--- src/rtl/fetch_queue_if.sv ---
// Fetch-side bundle between the prefetch queue, the synchronous program memory
// and the decoder. The slave modport is the fetch queue itself.
interface fetch_queue_if #(
  parameter int PC_WIDTH   = 12,
  parameter int PMEM_WIDTH = 16,
  parameter int DEPTH      = 4
) ();

  localparam int CNT_WIDTH = $clog2(DEPTH) + 1;

  logic [PC_WIDTH-1:0]   in_branch_pc;
  logic                  in_set_pc;
  logic                  in_flush;
  logic                  in_stall;
  logic [PMEM_WIDTH-1:0] in_instr;
  logic [PC_WIDTH-1:0]   out_pmem_addr;
  logic [PMEM_WIDTH-1:0] out_instr;
  logic [PC_WIDTH-1:0]   out_pc;
  logic                  out_valid;
  logic [CNT_WIDTH-1:0]  out_count;

  modport slave (
    input  in_branch_pc,
    input  in_set_pc,
    input  in_flush,
    input  in_stall,
    input  in_instr,
    output out_pmem_addr,
    output out_instr,
    output out_pc,
    output out_valid,
    output out_count
  );

  modport master (
    output in_branch_pc,
    output in_set_pc,
    output in_flush,
    output in_stall,
    output in_instr,
    input  out_pmem_addr,
    input  out_instr,
    input  out_pc,
    input  out_valid,
    input  out_count
  );

endinterface

--- src/rtl/fetch_queue.sv ---
// Instruction-fetch unit: one PMEM read per cycle into a DEPTH-entry prefetch
// queue of {instr, pc}, drained by the decoder under a stall handshake.
module fetch_queue #(
  parameter int                  PC_WIDTH     = 12,
  parameter int                  PMEM_WIDTH   = 16,
  parameter int                  PC_INCREMENT = 2,
  parameter int                  DEPTH        = 4,
  parameter logic [PC_WIDTH-1:0] RESET_PC     = '0
) (
  input  logic          clock,
  input  logic          reset,
  fetch_queue_if.slave  bus
);

  localparam int PTR_WIDTH = $clog2(DEPTH);
  localparam int CNT_WIDTH = PTR_WIDTH + 1;
  localparam logic [PC_WIDTH-1:0]  PC_STEP   = PC_WIDTH'(PC_INCREMENT);
  localparam logic [CNT_WIDTH:0]   DEPTH_EXT = (CNT_WIDTH + 1)'(DEPTH);

  logic [PC_WIDTH-1:0]   fetch_pc;
  logic                  req_valid_q;
  logic [PC_WIDTH-1:0]   req_pc_q;

  logic [PMEM_WIDTH-1:0] instr_mem [DEPTH];
  logic [PC_WIDTH-1:0]   pc_mem    [DEPTH];
  logic [PTR_WIDTH-1:0]  rd_ptr;
  logic [PTR_WIDTH-1:0]  wr_ptr;
  logic [CNT_WIDTH-1:0]  count;

  logic                  redirect;
  logic                  pop;
  logic                  push;
  logic                  issue;
  logic [CNT_WIDTH:0]    occupancy;
  logic [PC_WIDTH-1:0]   pmem_addr;

  // Queued words plus the outstanding read, after this cycle's pop, must leave
  // room for one more response; that alone keeps the queue from overflowing.
  always_comb begin
    redirect  = bus.in_set_pc | bus.in_flush;
    pop       = (count != '0) & ~bus.in_stall & ~redirect;
    push      = req_valid_q & ~redirect;
    occupancy = {1'b0, count} + (CNT_WIDTH + 1)'(req_valid_q) - (CNT_WIDTH + 1)'(pop);
    issue     = bus.in_set_pc | (~bus.in_flush & (occupancy < DEPTH_EXT));
    pmem_addr = bus.in_set_pc ? bus.in_branch_pc : fetch_pc;
  end

  always_ff @(posedge clock or negedge reset) begin
    if (!reset) begin
      fetch_pc    <= RESET_PC;
      req_valid_q <= 1'b0;
      req_pc_q    <= '0;
    end else if (issue) begin
      fetch_pc    <= pmem_addr + PC_STEP;
      req_valid_q <= 1'b1;
      req_pc_q    <= pmem_addr;
    end else begin
      req_valid_q <= 1'b0;
    end
  end

  // Pointers are exactly log2(DEPTH) bits wide, so they wrap modulo DEPTH.
  always_ff @(posedge clock or negedge reset) begin
    if (!reset) begin
      rd_ptr <= '0;
      wr_ptr <= '0;
      count  <= '0;
    end else if (redirect) begin
      rd_ptr <= '0;
      wr_ptr <= '0;
      count  <= '0;
    end else begin
      if (push) wr_ptr <= wr_ptr + 1'b1;
      if (pop)  rd_ptr <= rd_ptr + 1'b1;
      count <= count + CNT_WIDTH'(push) - CNT_WIDTH'(pop);
    end
  end

  // Entry storage needs no reset: it is only observed through out_valid.
  always_ff @(posedge clock) begin
    if (push) begin
      instr_mem[wr_ptr] <= bus.in_instr;
      pc_mem[wr_ptr]    <= req_pc_q;
    end
  end

  always_comb begin
    bus.out_pmem_addr = pmem_addr;
    bus.out_valid     = (count != '0);
    bus.out_count     = count;
    bus.out_instr     = bus.out_valid ? instr_mem[rd_ptr] : '0;
    bus.out_pc        = bus.out_valid ? pc_mem[rd_ptr]    : '0;
  end

endmodule
--- src/flat_wrapper.sv ---
// flat-port wrapper written by rule: the top's interface ports become plain ports
module fetch_queue_flat 
#(
  parameter int                  PC_WIDTH     = 12,
  parameter int                  PMEM_WIDTH   = 16,
  parameter int                  PC_INCREMENT = 2,
  parameter int                  DEPTH        = 4,
  parameter logic [PC_WIDTH-1:0] RESET_PC     = '0
)
  (clock, reset, bus_in_branch_pc, bus_in_set_pc, bus_in_flush, bus_in_stall, bus_in_instr, bus_out_pmem_addr, bus_out_instr, bus_out_pc, bus_out_valid, bus_out_count);
  fetch_queue_if #(.PC_WIDTH(PC_WIDTH), .PMEM_WIDTH(PMEM_WIDTH), .DEPTH(DEPTH)) bus_i ();
  input  logic clock;
  input  logic reset;
  input wire logic [$bits(bus_i.in_branch_pc)-1:0] bus_in_branch_pc;
  input wire logic [$bits(bus_i.in_set_pc)-1:0] bus_in_set_pc;
  input wire logic [$bits(bus_i.in_flush)-1:0] bus_in_flush;
  input wire logic [$bits(bus_i.in_stall)-1:0] bus_in_stall;
  input wire logic [$bits(bus_i.in_instr)-1:0] bus_in_instr;
  output wire logic [$bits(bus_i.out_pmem_addr)-1:0] bus_out_pmem_addr;
  output wire logic [$bits(bus_i.out_instr)-1:0] bus_out_instr;
  output wire logic [$bits(bus_i.out_pc)-1:0] bus_out_pc;
  output wire logic [$bits(bus_i.out_valid)-1:0] bus_out_valid;
  output wire logic [$bits(bus_i.out_count)-1:0] bus_out_count;
  assign bus_i.in_branch_pc = bus_in_branch_pc;
  assign bus_i.in_set_pc = bus_in_set_pc;
  assign bus_i.in_flush = bus_in_flush;
  assign bus_i.in_stall = bus_in_stall;
  assign bus_i.in_instr = bus_in_instr;
  assign bus_out_pmem_addr = bus_i.out_pmem_addr;
  assign bus_out_instr = bus_i.out_instr;
  assign bus_out_pc = bus_i.out_pc;
  assign bus_out_valid = bus_i.out_valid;
  assign bus_out_count = bus_i.out_count;
  fetch_queue #(.PC_WIDTH(PC_WIDTH), .PMEM_WIDTH(PMEM_WIDTH), .PC_INCREMENT(PC_INCREMENT), .DEPTH(DEPTH), .RESET_PC(RESET_PC)) u_core (.clock(clock), .reset(reset), .bus(bus_i));
endmodule
--- config.mk ---
export PLATFORM = asap7
export DESIGN_NAME = fetch_queue_flat
export DESIGN_NICKNAME = d
export VERILOG_FILES = /design/src/rtl/fetch_queue_if.sv /design/src/rtl/fetch_queue.sv /design/src/flat_wrapper.sv
export SDC_FILE = /design/constraint.sdc
export NUM_CORES = 1
export LEC_CHECK = 0
export ABC_AREA = 1
export ABC_CLOCK_PERIOD_IN_PS = 490
export BUFFER_PORTS_ARGS = -buffer_cell BUFx2_ASAP7_75t_R
export CORE_MARGIN = 1
export CORE_UTILIZATION = 59
export CORNER = TC
export DETAILED_ROUTE_END_ITERATION = 12
export GPL_TIMING_DRIVEN = 0
export PLACE_DENSITY = 0.84
export SLEW_MARGIN = 20
export SYNTH_ARGS = -nofsm -noshare
export SYNTH_HDL_FRONTEND = slang
export SYNTH_SLANG_ARGS = --single-unit
--- constraint.sdc ---
# times in ps, capacitances in fF
create_clock -name clock -period 490 [get_ports clock]
set_clock_uncertainty 20 [all_clocks]
set_input_delay 98 -clock clock [delete_from_list [all_inputs] [get_ports clock]]
set_output_delay 98 -clock clock [all_outputs]
set_load 0.5 [all_outputs]
==> summary.md, run 1 <==
| Metric | Value |
|---|---|
| Run status | finished, final reports clean |
| Antenna viol nets, final | 0 |
| Grt total ovfl | 0 |
| Sequential area share after synthesis | 46.0% |
| CP endpoint kind | flop |
| Library cell with the largest summed area after synthesis | DFFHQNx1 |
| Number of global-route vias before repair | 6644 |
| Vertical die dimension | ~15 um |
| Predominant post-synthesis flop cell | DFFHQNx1 |
| Global-route wire length before repair | between 3 and 4 mm |
| Final non-filler cell area | between 100 and 150 um2 |
| Main combinational cell family by area after synthesis | compound AO/OA/AOI/OAI gates |
| Worst Setup Start Kind | flop |
| Top post-synthesis cells by area | DFFHQNx1 (34%), AO21x1 (22%), NOR2x1 (13%) |
| Area of combinational cells with multiple inputs | 46.3 um2 |
| First DRT Iteration DRCs | ~130 |
| CTS clk-pin slew, worst paths | roughly 16 ps |
| Unrepaired setup endpoints after global routing | false |
| Overall fraction of global-route tracks in use | between 10% and 20% |
| Number of vias after detailed routing | around 7000 |
| Final-stage net count | 887 |
| Number of design rule violations left after detail routing | 0 |
| Maximum operating frequency | 2120 MHz |
| Area grow syn2layout | 16.8% |
| Antenna diode instance count | 0 |
| Placed Area | 106 um2 |
| TritonCTS clock tree | built |
| MaxCap Viol Count | 0 |
| CTS sink count | 143 |
| Number of top-level pins | 77 |
| Worst Path Class, Setup | flop to flop |
| Number of levels in the clock H-tree | 4 |
| Pin count of the biggest net entering global routing | 32 |
| Standard cell core area | between 150 and 200 um2 |
| Arrival time worst endpoint | 520 ps |
| Total Neg Setup Slack | 0 ps |
| Synth cell types | 31 |
| Maximum vdd ir drop | 0.00368 V |
| Simple-gate share of the synthesized area | 17.9% |
| Num rows | between 40 and 50 |
| Power density normalized to cell area | just over 10000 nW/um2 |
| Pre-CTS setup slack | -54.4 ps |
| Fraction of synthesized cell area in xor and xnor cells | less than 1% |
| Library cell used as clock root buffer | BUFx4 |
| Setup-failing EPs final | 0 |
| Overall power after layout | roughly 1.2 mW |
| Yosys warning count | 1 |
| Most numerous cell in the Yosys netlist | AO21x1 |
| Filler cell count | 771 |
| Routed wire length per instance | slightly above 2 um |
| Total leakage power | roughly 90 nW |
| Fraction of the cycle the final worst path needs | 96.2% |
| Required time reported for the critical path endpoint | 539 ps |
| Length of the first detailed-routing pass in iterations | 3 |
| Effective utilization at floorplan | 59.6% |
| Final weighted congestion of routability-driven global placement | approximately 0.55 |
| Highest fanout seen on the critical path | 8 |
| Post-detailed-routing wire length | 1.98 mm |
| Die W | 14.8 um |
| Clock tree buffer depth | 2 |
| Inserted Clock Buffers | 17 |
| Final Hold Viols | 0 |
| Area share of fa/ha/maj cells after synthesis | 0.212% |
| DP Wirelength | 1.38 mm |
| Count of buffers from port buffering | 76 |
| Final critical-path required period | 472 ps |
| Clock network latency to the later pin of the worst-skew pair | slightly below 90 ps |
| Share of the synthesized area in compound gates (AO/OA/AOI/OAI) | 28.9% |
| Die outline area | 219 um2 |
| Number of standard cells after synthesis | 724 |
| Fraction of final layout cells sized beyond drive strength 1 | 23.7% |
| Sequential cell area | 44.4 um2 |
| Max-Slew Margin vs Limit | a little under three fifths |
| Via/cell ratio | around 7.3 |
| Most frequent cells after synthesis | AO21x1 (248), NOR2x1 (138), DFFHQNx1 (112) |
| Synthesis-stage register bit count | 143 |
| Final max-slew violation count | 0 |
| Portion of synthesized cell area occupied by the leading cell type | 33.9% |
| Post-synth ARST share | between 20% and 30% |
| Slew at the pin closest to its max-slew limit | 144 ps |
| Mapped Area | 96.5 um2 |
| Average cell area after synthesis | 0.133 um2 |
| Post-layout worst setup margin | 18.4 ps |
| Min-delay worst type | primary input to asynchronous set/reset pin |
sequential cells by signal, summed over array words and instances (netlist names):
signal,flops
u_core.pc_mem,48
u_core.req_valid_q,1
u_core.instr_mem,64
u_core.fetch_pc,11
u_core.bus.out_count,3
u_core.req_pc_q,12
u_core.rd_ptr,2
u_core.wr_ptr,2
path summary, 6_finish.rpt:
path	from	end	slack, ps	depth (start not counted)
max reg2reg	u_core.bus.out_count[0]$_DFF_PN0_	u_core.fetch_pc[6]$_DFFE_PN0P_	18	14
min reg2reg	u_core.fetch_pc[8]$_DFFE_PN0P_	u_core.fetch_pc[8]$_DFFE_PN0P_	37	1
max	u_core.bus.out_count[0]$_DFF_PN0_	u_core.fetch_pc[6]$_DFFE_PN0P_	18	14
min in group clock	bus_in_branch_pc[0]	u_core.req_pc_q[0]$_DFFE_PN0P_	10	2
max in group asynchronous	reset	u_core.wr_ptr[1]$_DFFE_PN0P_	400	1
min	reset	u_core.fetch_pc[7]$_DFFE_PN0P_	8	1
critical path, cell delays in order (launching register included):
cell and delay, ps:
DFFASRHQNx1 74, AND3x1 36, INVx2 14, AND2x2 25, NAND2x1 19, OA21x2 31, NOR2x1 16, FAx1 32
XNOR2x2 45, AND2x2 21, AOI21x1 36, INVx3 25, BUFx6f 26, NOR2x1 10, AO21x1 17
routing by layer:
layer / routed length (um) / GRT usage, % / vias to the layer above
M7: 0 / 0 / -
M4: 261 / 3.62 / 59
M2: 678 / 25.5 / 3775
M3: 992 / 23.7 / 495
M6: 0 / 0 / 0
M5: 50 / 3.29 / 0
M1: - / - / 2643
area by class of cell:
class / count / area share, %
Inverter: 36 / 1.50
Multi-Input combinational cell: 492 / 41.1
Sequential cell: 143 / 39.4
Clock inverter: 8 / 0.608
Tie cell: 31 / 1.20
Timing Repair Buffer: 80 / 5.28
Clock buffer: 24 / 4.88
Tap cell: 94 / 2.43
Buffer: 52 / 3.59
cells in the final DEF (no fill, tap or decap), types with 4 or more instances in the layout:
cell         instances
INVx3                7
INVx1               30
OAI21x1              6
INVx2                4
DFFASRHQNx1         31
AO21x1             248
BUFx10              20
AOI21x1             32
NOR2x1             138
XOR2x2               5
BUFx2              123
BUFx3                4
AND2x2               9
AND3x1               6
TIEHIx1             31
NAND2x1             15
DFFHQNx1           112
OA21x2              12
logic make-up (layout without fill, tap and decap cells):
group	Yosys count	count (layout)
AOI/OAI and AO/OA	302	302
and+or+nand+nor	183	183
DFF	143	143
buffers and inverters	88	200
xor gates and xnor gates	6	6
adders and majority gates	1	1
other	1	31
through the flow:
stage | hold slack (ps) | util, % | instances
final | 7.79 | 69.7 | 960
after CTS | 11.9 | 69.5 | 957
after global placement | 37.0 | 65.6 | 924
after global routing | 5.40 | 69.7 | 960
after floorplan | 34.4 | - | 754
after detailed placement | 37.9 | 65.6 | 924
power by group:
group	leakage [nW]	switching, mW	internal [mW]
registers	30.3	0.0538	0.460
clock network	9.20	0.143	0.245
logic	53.1	0.115	0.137
total	92.6	0.311	0.843
timing repair:
| item | in CTS | in global routing |
|---|---|---|
| endpoints found under the setup margin | 2 | 7 |
| setup buffers | 1 | 3 |
| resized for setup | 0 | 0 |
| cloned | 0 | 0 |
| hold buffers | 0 | 0 |
(Power assumes the default switching activity.)
==> inputs of run 2 (changes only) <==
--- a/config.mk
+++ b/config.mk
@@ -12,8 +12,8 @@
 export CORE_UTILIZATION = 59
 export CORNER = TC
 export DETAILED_ROUTE_END_ITERATION = 12
-export GPL_TIMING_DRIVEN = 0
 export PLACE_DENSITY = 0.84
+export RECOVER_POWER = 25
 export SLEW_MARGIN = 20
 export SYNTH_ARGS = -nofsm -noshare
 export SYNTH_HDL_FRONTEND = slang
==> run 2 against run 1 <==
  * Clock power is 18% lower
  * Total power shrank 6.5%
  * Final cell count decreased by 4.0%
  * Die area is the same
  * Global-route usage decreased by 1.4 points
  * First-iteration DRC count is 55% higher
  * Maximum frequency grew 1.6%
  * Highest routed layer unchanged
  * Sequential share of layout area rose by 1.4 points
==> summary.md, run 2 (synthesized netlist as in run 1, its figures left out) <==
| Metric | Value |
|---|---|
| Pin count of the biggest net entering global routing | 60 (was 32) |
| Placed Area | 104 um2 (was 106 um2) |
| Grt total ovfl | 0 (unchanged) |
| Required time reported for the critical path endpoint | 532 ps (was 539 ps) |
| Count of non-filler cells in the finished layout | 922 (was 960) |
| Most frequent cells in the layout | AO21x1 (248), NOR2x1 (138), DFFHQNx1 (112) (was AO21x1 (248), NOR2x1 (138), BUFx2 (123)) |
| Max-Slew Margin vs Limit | 53.4% (was 55.1%) |
| CTS sink count | 143 (unchanged) |
| Number of design rule violations left after detail routing | 0 (unchanged) |
| Number of top-level pins | 77 (unchanged) |
| MaxCap Viol Count | 0 (unchanged) |
| Routed length on M4 | 213 um (was 261 um) |
| TritonCTS clock tree | built (unchanged) |
| Final-stage net count | 849 (was 887) |
| Die W | 14.8 um (unchanged) |
| M2 Wirelength | 631 um (was 678 um) |
| Maximum vdd ir drop | 0.00297 V (was 0.00368 V) |
| Antenna viol nets, final | 0 (unchanged) |
| Run status | finished, final reports clean (unchanged) |
| Largest registers | u_core.instr_mem x64, u_core.pc_mem x48, u_core.req_pc_q x12 (unchanged) |
| Power density normalized to cell area | 9920 nW/um2 (was 10200 nW/um2) |
| Total Neg Setup Slack | 0 ps (unchanged) |
| Largest register by flop count | u_core.instr_mem (unchanged) |
| Fraction of the cycle the final worst path needs | 94.7% (was 96.2%) |
| Highest fanout seen on the critical path | 19 (was 8) |
| Setup-failing EPs final | 0 (unchanged) |
| Via/cell ratio | 7.07 (was 7.26) |
| Final critical-path required period | 464 ps (was 472 ps) |
| Worst Setup Start Kind | flop (unchanged) |
| Number of global-route vias before repair | 6329 (was 6644) |
| Number of vias after detailed routing | 6521 (was 6972) |
| Vertical die dimension | 14.8 um (unchanged) |
| Final design utilization | 67.2% (was 69.7%) |
| Final max-slew violation count | 0 (unchanged) |
| Register-to-Register Setup Slack | 26 ps (was 18 ps) |
| Routed wire length on M3 | 826 um (was 992 um) |
| Final weighted congestion of routability-driven global placement | 0.536 (was 0.554) |
| Most common cell after layout, fill and taps aside | AO21x1 (unchanged) |
| Count of buffers from port buffering | 76 (unchanged) |
| Post-detailed-routing wire length | 1.71 mm (was 1.98 mm) |
| Arrival time worst endpoint | 506 ps (was 520 ps) |
| DP Wirelength | 1.13 mm (was 1.38 mm) |
| Placed cell count | 890 (was 924) |
| Routed wire length per instance | 1.85 um (was 2.07 um) |
| Antenna diode instance count | 0 (unchanged) |
| Maximum operating frequency | 2160 MHz (was 2120 MHz) |
| Resized Gates After CTS | 0 (unchanged) |
| FF-to-FF End | u_core.req_pc_q[1]$_DFFE_PN0P_ (was u_core.fetch_pc[6]$_DFFE_PN0P_) |
| Worst Path Class, Setup | flop to flop (unchanged) |
| Number of hold buffers added after CTS | 0 (unchanged) |
| Worst reg2reg path depth | 13 (was 14) |
| CP endpoint kind | flop (unchanged) |
| Length of the first detailed-routing pass in iterations | 4 (was 3) |
| First DRT Iteration DRCs | 206 (was 133) |
| CTS clk-pin slew, worst paths | 15 ps (was 16 ps) |
| Fraction of final layout cells sized beyond drive strength 1 | 20.2% (was 23.7%) |
| Inserted Clock Buffers | 17 (unchanged) |
| Global-route wire length before repair | 2.85 mm (was 3.13 mm) |
| Slew at the pin closest to its max-slew limit | 149 ps (was 144 ps) |
| Post-CTS repair timing setup buffer count | 0 (was 1) |
| Library cell used as clock root buffer | BUFx4 (unchanged) |
| Clock tree buffer depth | 2 (unchanged) |
| Final Hold Viols | 0 (unchanged) |
| Reg-to-reg critical path startpoint | u_core.bus.out_count[0]$_DFF_PN0_ (unchanged) |
| Min-delay worst type | primary input to asynchronous set/reset pin (unchanged) |
| Effective utilization at floorplan | 59.6% (unchanged) |
| Final non-filler cell area | 109 um2 (was 113 um2) |
| Clock network latency to the later pin of the worst-skew pair | 83 ps (was 88 ps) |
| Die outline area | 219 um2 (unchanged) |
| Unrepaired setup endpoints after global routing | false (unchanged) |
| Num rows | 47 (unchanged) |
| Area grow syn2layout | 12.7% (was 16.8%) |
| Total leakage power | 86.7 nW (was 92.6 nW) |
| Number of flip-flops in the largest register | 64 (unchanged) |
| Standard cell core area | 162 um2 (unchanged) |
| Number of levels in the clock H-tree | 4 (unchanged) |
| Overall fraction of global-route tracks in use | 10.1% (was 11.5%) |
run 2: stage by stage:
stage | worst slack (ps) | power [mW] | hold slack (ps)
global placement | -1.11 | 0.761 | 38.2
floorplan | 20.1 | 0.727 | 34.4
detailed placement | -12.7 | 0.767 | 39.1
CTS | 30.1 | 1.08 | 14.3
finish | 26.0 | 1.08 | 15.7
global route | 8.11 | 1.11 | 11.0
run 2: power by group:
group | internal [mW] | switching (mW)
clock | 0.193 | 0.127
combinational | 0.134 | 0.110
sequential | 0.461 | 0.0539
total | 0.788 | 0.291
run 2: worst max path at each step:
stage                                                  from  depth (start not counted)                              to
after floorplan                               bus_in_set_pc                         14  u_core.fetch_pc[9]$_DFFE_PN0P_
final                     u_core.bus.out_count[0]$_DFF_PN0_                         13  u_core.req_pc_q[1]$_DFFE_PN0P_
after global routing      u_core.bus.out_count[2]$_DFF_PN0_                         13  u_core.req_pc_q[1]$_DFFE_PN0P_
after detailed placement                      bus_in_set_pc                         15  u_core.req_pc_q[1]$_DFFE_PN0P_
after CTS                 u_core.bus.out_count[0]$_DFF_PN0_                         13  u_core.req_pc_q[1]$_DFFE_PN0P_
after global placement                        bus_in_set_pc                         15  u_core.req_pc_q[1]$_DFFE_PN0P_
run 2: final cells by class:
class	instances	area, um2
well taps	94	2.74
multi-input cells	492	46.3
repair buffers	94	7.25
fillers	801	53.0
clock buffers	28	4.74
inverters	36	1.71
flip-flops and latches	143	44.4
tie cells	31	1.36
clock inverters	4	0.262
run 2: worst max-delay path, stage by stage (launching register included):
cell and delay [ps]:
DFFASRHQNx1 71, AND3x1 36, INVx2 13, AND2x2 24, NAND2x1 20, OA21x2 31, NOR2x1 16, FAx1 29
XNOR2x2 44, AND2x2 21, AOI21x1 21, INVx3 37, NAND2x1 30, OA21x2 26
run 2: routing by layer:
layer | GRT usage [%] | part of all wire (%) | up-vias
M2 | 23.3 | 37 | 3483
M4 | 3.60 | 12 | 45
M7 | 0 | 0 | -
M5 | 2.44 | 2.1 | 0
M1 | - | - | 2566
M6 | 0 | 0 | 0
M3 | 20.1 | 48 | 427
==> inputs of run 3 (changes only) <==
--- a/config.mk
+++ b/config.mk
@@ -5,14 +5,13 @@
 export SDC_FILE = /design/constraint.sdc
 export NUM_CORES = 1
 export LEC_CHECK = 0
-export ABC_AREA = 1
 export ABC_CLOCK_PERIOD_IN_PS = 490
 export BUFFER_PORTS_ARGS = -buffer_cell BUFx2_ASAP7_75t_R
 export CORE_MARGIN = 1
-export CORE_UTILIZATION = 59
+export CORE_UTILIZATION = 60
 export CORNER = TC
 export DETAILED_ROUTE_END_ITERATION = 12
-export PLACE_DENSITY = 0.84
+export PLACE_DENSITY = 0.85
 export RECOVER_POWER = 25
 export SLEW_MARGIN = 20
 export SYNTH_ARGS = -nofsm -noshare
==> run 3 against run 2 <==
  * Maximum frequency down 1.0%
  * Hold slack lost 1.9 ps
  * Sequential power is essentially flat
  * Critical endpoint is now bus_out_instr[2]
  * Total power increased by 6.0%
  * Global-route usage barely moved
  * Synthesized cell count is 6.5% higher
  * Utilization grew 2.2 points
  * Count of clock-buffer cells in the layout shrank 1
  * Largest cell class unchanged
  * Highest routed layer unchanged
==> summary.md, run 3 <==
| Metric | Value |
|---|---|
| Run status | finished, final reports clean (unchanged) |
| Largest registers | u_core.instr_mem x64, u_core.pc_mem x48, u_core.req_pc_q x12 (unchanged) |
| Sequential cell area | 44.4 um2 (unchanged) |
| CTS sink count | 143 (unchanged) |
| Post-detailed-routing wire length | 1.84 mm (was 1.71 mm) |
| Share of power burned in combinational logic | 20.5% (was 22.6%) |
| Clock share of power | 34.3% (was 29.6%) |
| Maximum vdd ir drop | 0.00335 V (was 0.00297 V) |
| Post-layout worst setup margin | 21.1 ps (was 26.0 ps) |
| Critical path's slowest cell | BUFx3 (was DFFASRHQNx1) |
| Mapped Area | 101 um2 (was 96.5 um2) |
| Antenna viol nets, final | 0 (unchanged) |
| Int Pwr | 848 uW (was 788 uW) |
| Reg-to-reg critical path startpoint | u_core.bus.out_count[1]$_DFF_PN0_ (was u_core.bus.out_count[0]$_DFF_PN0_) |
| Worst reg2reg path depth | 10 (was 13) |
| Arrival time worst endpoint | 351 ps (was 506 ps) |
| Maximum operating frequency | 2130 MHz (was 2160 MHz) |
| Effective utilization at floorplan | 61.7% (was 59.6%) |
| Die outline area | 224 um2 (was 219 um2) |
| Fraction of final layout cells sized beyond drive strength 1 | 38.4% (was 20.2%) |
| Antenna diode instance count | 0 (unchanged) |
| Overall fraction of global-route tracks in use | 10.1% (about the same) |
| Length of the first detailed-routing pass in iterations | 4 (unchanged) |
| Synthesis-stage register bit count | 143 (unchanged) |
| Number of flip-flops in the largest register | 64 (unchanged) |
| Filler cell count | 784 (was 801) |
| Fraction of the cycle the final worst path needs | 95.7% (was 94.7%) |
| Post-synth ARST share | 21.7% (unchanged) |
| Sequential area share after synthesis | 44.0% (was 46.0%) |
| Number of top-level pins | 77 (unchanged) |
| Final critical-path required period | 469 ps (was 464 ps) |
| CTS clk-pin slew, worst paths | 15 ps (about the same) |
| Pre-CTS setup slack | 30.2 ps (was -12.7 ps) |
| Switching Power | 295 uW (was 291 uW) |
| Net switching fraction of the power | 25.8% (was 26.9%) |
| Share of the synthesized area in compound gates (AO/OA/AOI/OAI) | 25.4% (was 28.9%) |
| Number of design rule violations left after detail routing | 0 (unchanged) |
| Routed wire length per instance | 1.92 um (was 1.85 um) |
| FF-to-FF End | u_core.fetch_pc[1]$_DFFE_PN0P_ (was u_core.req_pc_q[1]$_DFFE_PN0P_) |
| DP Wirelength | 1.24 mm (was 1.13 mm) |
| Fraction of synthesized cell area in xor and xnor cells | 1.75% (was 0.998%) |
| Num rows | 47 (unchanged) |
| Area grow syn2layout | 12.6% (was 12.7%) |
| Total Neg Setup Slack | 0 ps (unchanged) |
| Synth cell types | 30 (was 31) |
| M2 Wirelength | 660 um (was 631 um) |
| Total leakage power | 101 nW (was 86.7 nW) |
| Resized Gates After CTS | 0 (unchanged) |
| Top post-synthesis cells by area | DFFHQNx1 (32%), DFFASRHQNx1 (12%), NAND2x1 (8.8%) (was DFFHQNx1 (34%), AO21x1 (22%), NOR2x1 (13%)) |
| Vertical die dimension | 15.0 um (was 14.8 um) |
| Inserted Clock Buffers | 17 (unchanged) |
| Worst Setup Start Kind | flop (unchanged) |
| Die W | 15.0 um (was 14.8 um) |
| First element of the critical path | u_core.rd_ptr[1]$_DFFE_PN0P_ (was u_core.bus.out_count[0]$_DFF_PN0_) |
| Most numerous cell in the Yosys netlist | DFFHQNx1 (was AO21x1) |
| Simple-gate share of the synthesized area | 21.0% (was 17.9%) |
| Clock network latency to the later pin of the worst-skew pair | 83 ps (about the same) |
| TritonCTS clock tree | built (unchanged) |
| Final weighted congestion of routability-driven global placement | 0.541 (was 0.536) |
| Area share of fa/ha/maj cells after synthesis | 0.202% (was 0.212%) |
| Max-Slew Margin vs Limit | 38.3% (was 53.4%) |
| Final-stage net count | 887 (was 849) |
| Number of standard cells after synthesis | 771 (was 724) |
| Ordered list of cells on the worst path | BUFx3 -> NAND2x1 -> OA211x2 -> OA21x2 -> BUFx2 (was AND3x1 -> INVx2 -> AND2x2 -> NAND2x1 -> OA21x2 -> NOR2x1 -> FAx1 -> XNOR2x2 -> AND2x2 -> AOI21x1 -> INVx3 -> NAND2x1 -> OA21x2) |
| Average cell area after synthesis | 0.131 um2 (was 0.133 um2) |
| Routed length on M4 | 186 um (was 213 um) |
| MaxCap Viol Count | 0 (unchanged) |
| CP endpoint kind | output pin (was flop) |
| Final max-slew violation count | 0 (unchanged) |
| Crit path to | bus_out_instr[2] (was u_core.req_pc_q[1]$_DFFE_PN0P_) |
| Routed wire length on M3 | 938 um (was 826 um) |
| Final non-filler cell area | 114 um2 (was 109 um2) |
| Number of global-route vias before repair | 6448 (was 6329) |
| Setup-failing EPs final | 0 (unchanged) |
| Most common cell after layout, fill and taps aside | DFFHQNx1 (was AO21x1) |
| Number of hold buffers added after CTS | 0 (unchanged) |
| Pin count of the biggest net entering global routing | 64 (was 60) |
| Overall power after layout | 1.14 mW (was 1.08 mW) |
| Required time reported for the critical path endpoint | 372 ps (was 532 ps) |
| Highest routed layer | M5 (unchanged) |
| Part of the total power dissipated in sequential elements | 45.3% (was 47.7%) |
| Final design utilization | 69.4% (was 67.2%) |
| Portion of synthesized cell area occupied by the leading cell type | 32.3% (was 33.9%) |
| Library cell used as clock root buffer | BUFx4 (unchanged) |
| Via/cell ratio | 7.16 (was 7.07) |
| Standard cell core area | 164 um2 (was 162 um2) |
| Largest register by flop count | u_core.instr_mem (unchanged) |
| Placed Area | 108 um2 (was 104 um2) |
| Register-to-Register Setup Slack | 69 ps (was 26 ps) |
| Slew at the pin closest to its max-slew limit | 197 ps (was 149 ps) |
| Min-delay worst type | primary input to asynchronous set/reset pin (unchanged) |
| Library cell with the largest summed area after synthesis | DFFHQNx1 (unchanged) |
| Predominant post-synthesis flop cell | DFFHQNx1 (unchanged) |
| Highest fanout seen on the critical path | 63 (was 19) |
| Yosys warning count | 1 (unchanged) |
| Clock tree buffer depth | 2 (unchanged) |
| Biggest cell delay along the critical path | 82 ps (was 71 ps) |
| Number of vias after detailed routing | 6867 (was 6521) |
| Most frequent cells after synthesis | DFFHQNx1 (112), NAND2x1 (102), AO21x1 (79) (was AO21x1 (248), NOR2x1 (138), DFFHQNx1 (112)) |
| Unrepaired setup endpoints after global routing | false (unchanged) |
| Grt total ovfl | 0 (unchanged) |
| Global-route wire length before repair | 2.98 mm (was 2.85 mm) |
| Area of combinational cells with multiple inputs | 48.8 um2 (was 46.3 um2) |
| Count of buffers from port buffering | 76 (unchanged) |
| Most frequent cells in the layout | DFFHQNx1 (112), NAND2x1 (102), BUFx2 (80) (was AO21x1 (248), NOR2x1 (138), DFFHQNx1 (112)) |
| Worst Path Class, Setup | flop to output pin (was flop to flop) |
| Post-CTS repair timing setup buffer count | 0 (unchanged) |
| Main combinational cell family by area after synthesis | compound AO/OA/AOI/OAI gates (unchanged) |
| First DRT Iteration DRCs | 142 (was 206) |
| Power density normalized to cell area | 10000 nW/um2 (was 9920 nW/um2) |
| Final Hold Viols | 0 (unchanged) |
| Number of levels in the clock H-tree | 4 (unchanged) |
[run 3: power by group through the flow]
stage | sequential [mW] | clock, mW | combinational [mW]
floorplan | 0.519 | 0 | 0.198
global placement | 0.525 | 0 | 0.227
detailed placement | 0.527 | 0 | 0.232
CTS | 0.517 | 0.393 | 0.234
global route | 0.521 | 0.403 | 0.246
finish | 0.517 | 0.392 | 0.234
[run 3: cell families (layout without fill, tap and decap cells)]
kind of cell / after synthesis / count (layout)
simple gates: 240 / 240
buf+inv: 131 / 195
fa+ha+maj: 1 / 1
other cells: 1 / 31
flops: 143 / 143
xor+xnor: 11 / 11
compound gates: 244 / 244
[run 3: metal layers]
metal / up-vias / track usage (%)
M1: 2664 / -
M2: 3753 / 22.6
M3: 394 / 20.5
M4: 56 / 3.15
M5: 0 / 2.80
M6: 0 / 0
M7: - / 0
[run 3: critical path, delay by kind of cell (launching register included)]
| family | cells | cell delay, ps |
|---|---|---|
| DFF | 1 | 59 |
| and+or+nand+nor | 1 | 18 |
| AOI/OAI and AO/OA | 2 | 67 |
| buffers and inverters | 2 | 100 |
[run 3: layout make-up]
| class | instances | area share [%] |
|---|---|---|
| tie | 31 | 1.19 |
| inverter | 75 | 2.92 |
| timing repair buffer | 89 | 6.04 |
| multi-input combinational | 496 | 42.9 |
| clock buffer | 27 | 5.23 |
| tap | 94 | 2.41 |
| sequential | 143 | 39.0 |
| clock inverter | 4 | 0.256 |
[run 3: how the worst min path moves through the flow]
stage,start,end,slack (ps),depth (start not counted)
2_1_floorplan,u_core.pc_mem[1][10]$_DFFE_PP_,u_core.pc_mem[1][10]$_DFFE_PP_,32,1
3_3_place_gp,u_core.pc_mem[1][3]$_DFFE_PP_,u_core.pc_mem[1][3]$_DFFE_PP_,33,1
3_5_place_dp,u_core.pc_mem[0][9]$_DFFE_PP_,u_core.pc_mem[0][9]$_DFFE_PP_,34,1
4_1_cts,bus_in_branch_pc[0],u_core.req_pc_q[0]$_DFFE_PN0P_,14,2
5_1_grt,bus_in_branch_pc[0],u_core.req_pc_q[0]$_DFFE_PN0P_,13,2
6_report,reset,u_core.bus.out_count[0]$_DFF_PN0_,14,1
[run 3: stage by stage]
stage,std cells,hold WS (ps)
global route,959,12.6
detailed placement,928,33.8
CTS,959,14.4
finish,959,13.7
global placement,928,33.2
floorplan,801,32.1
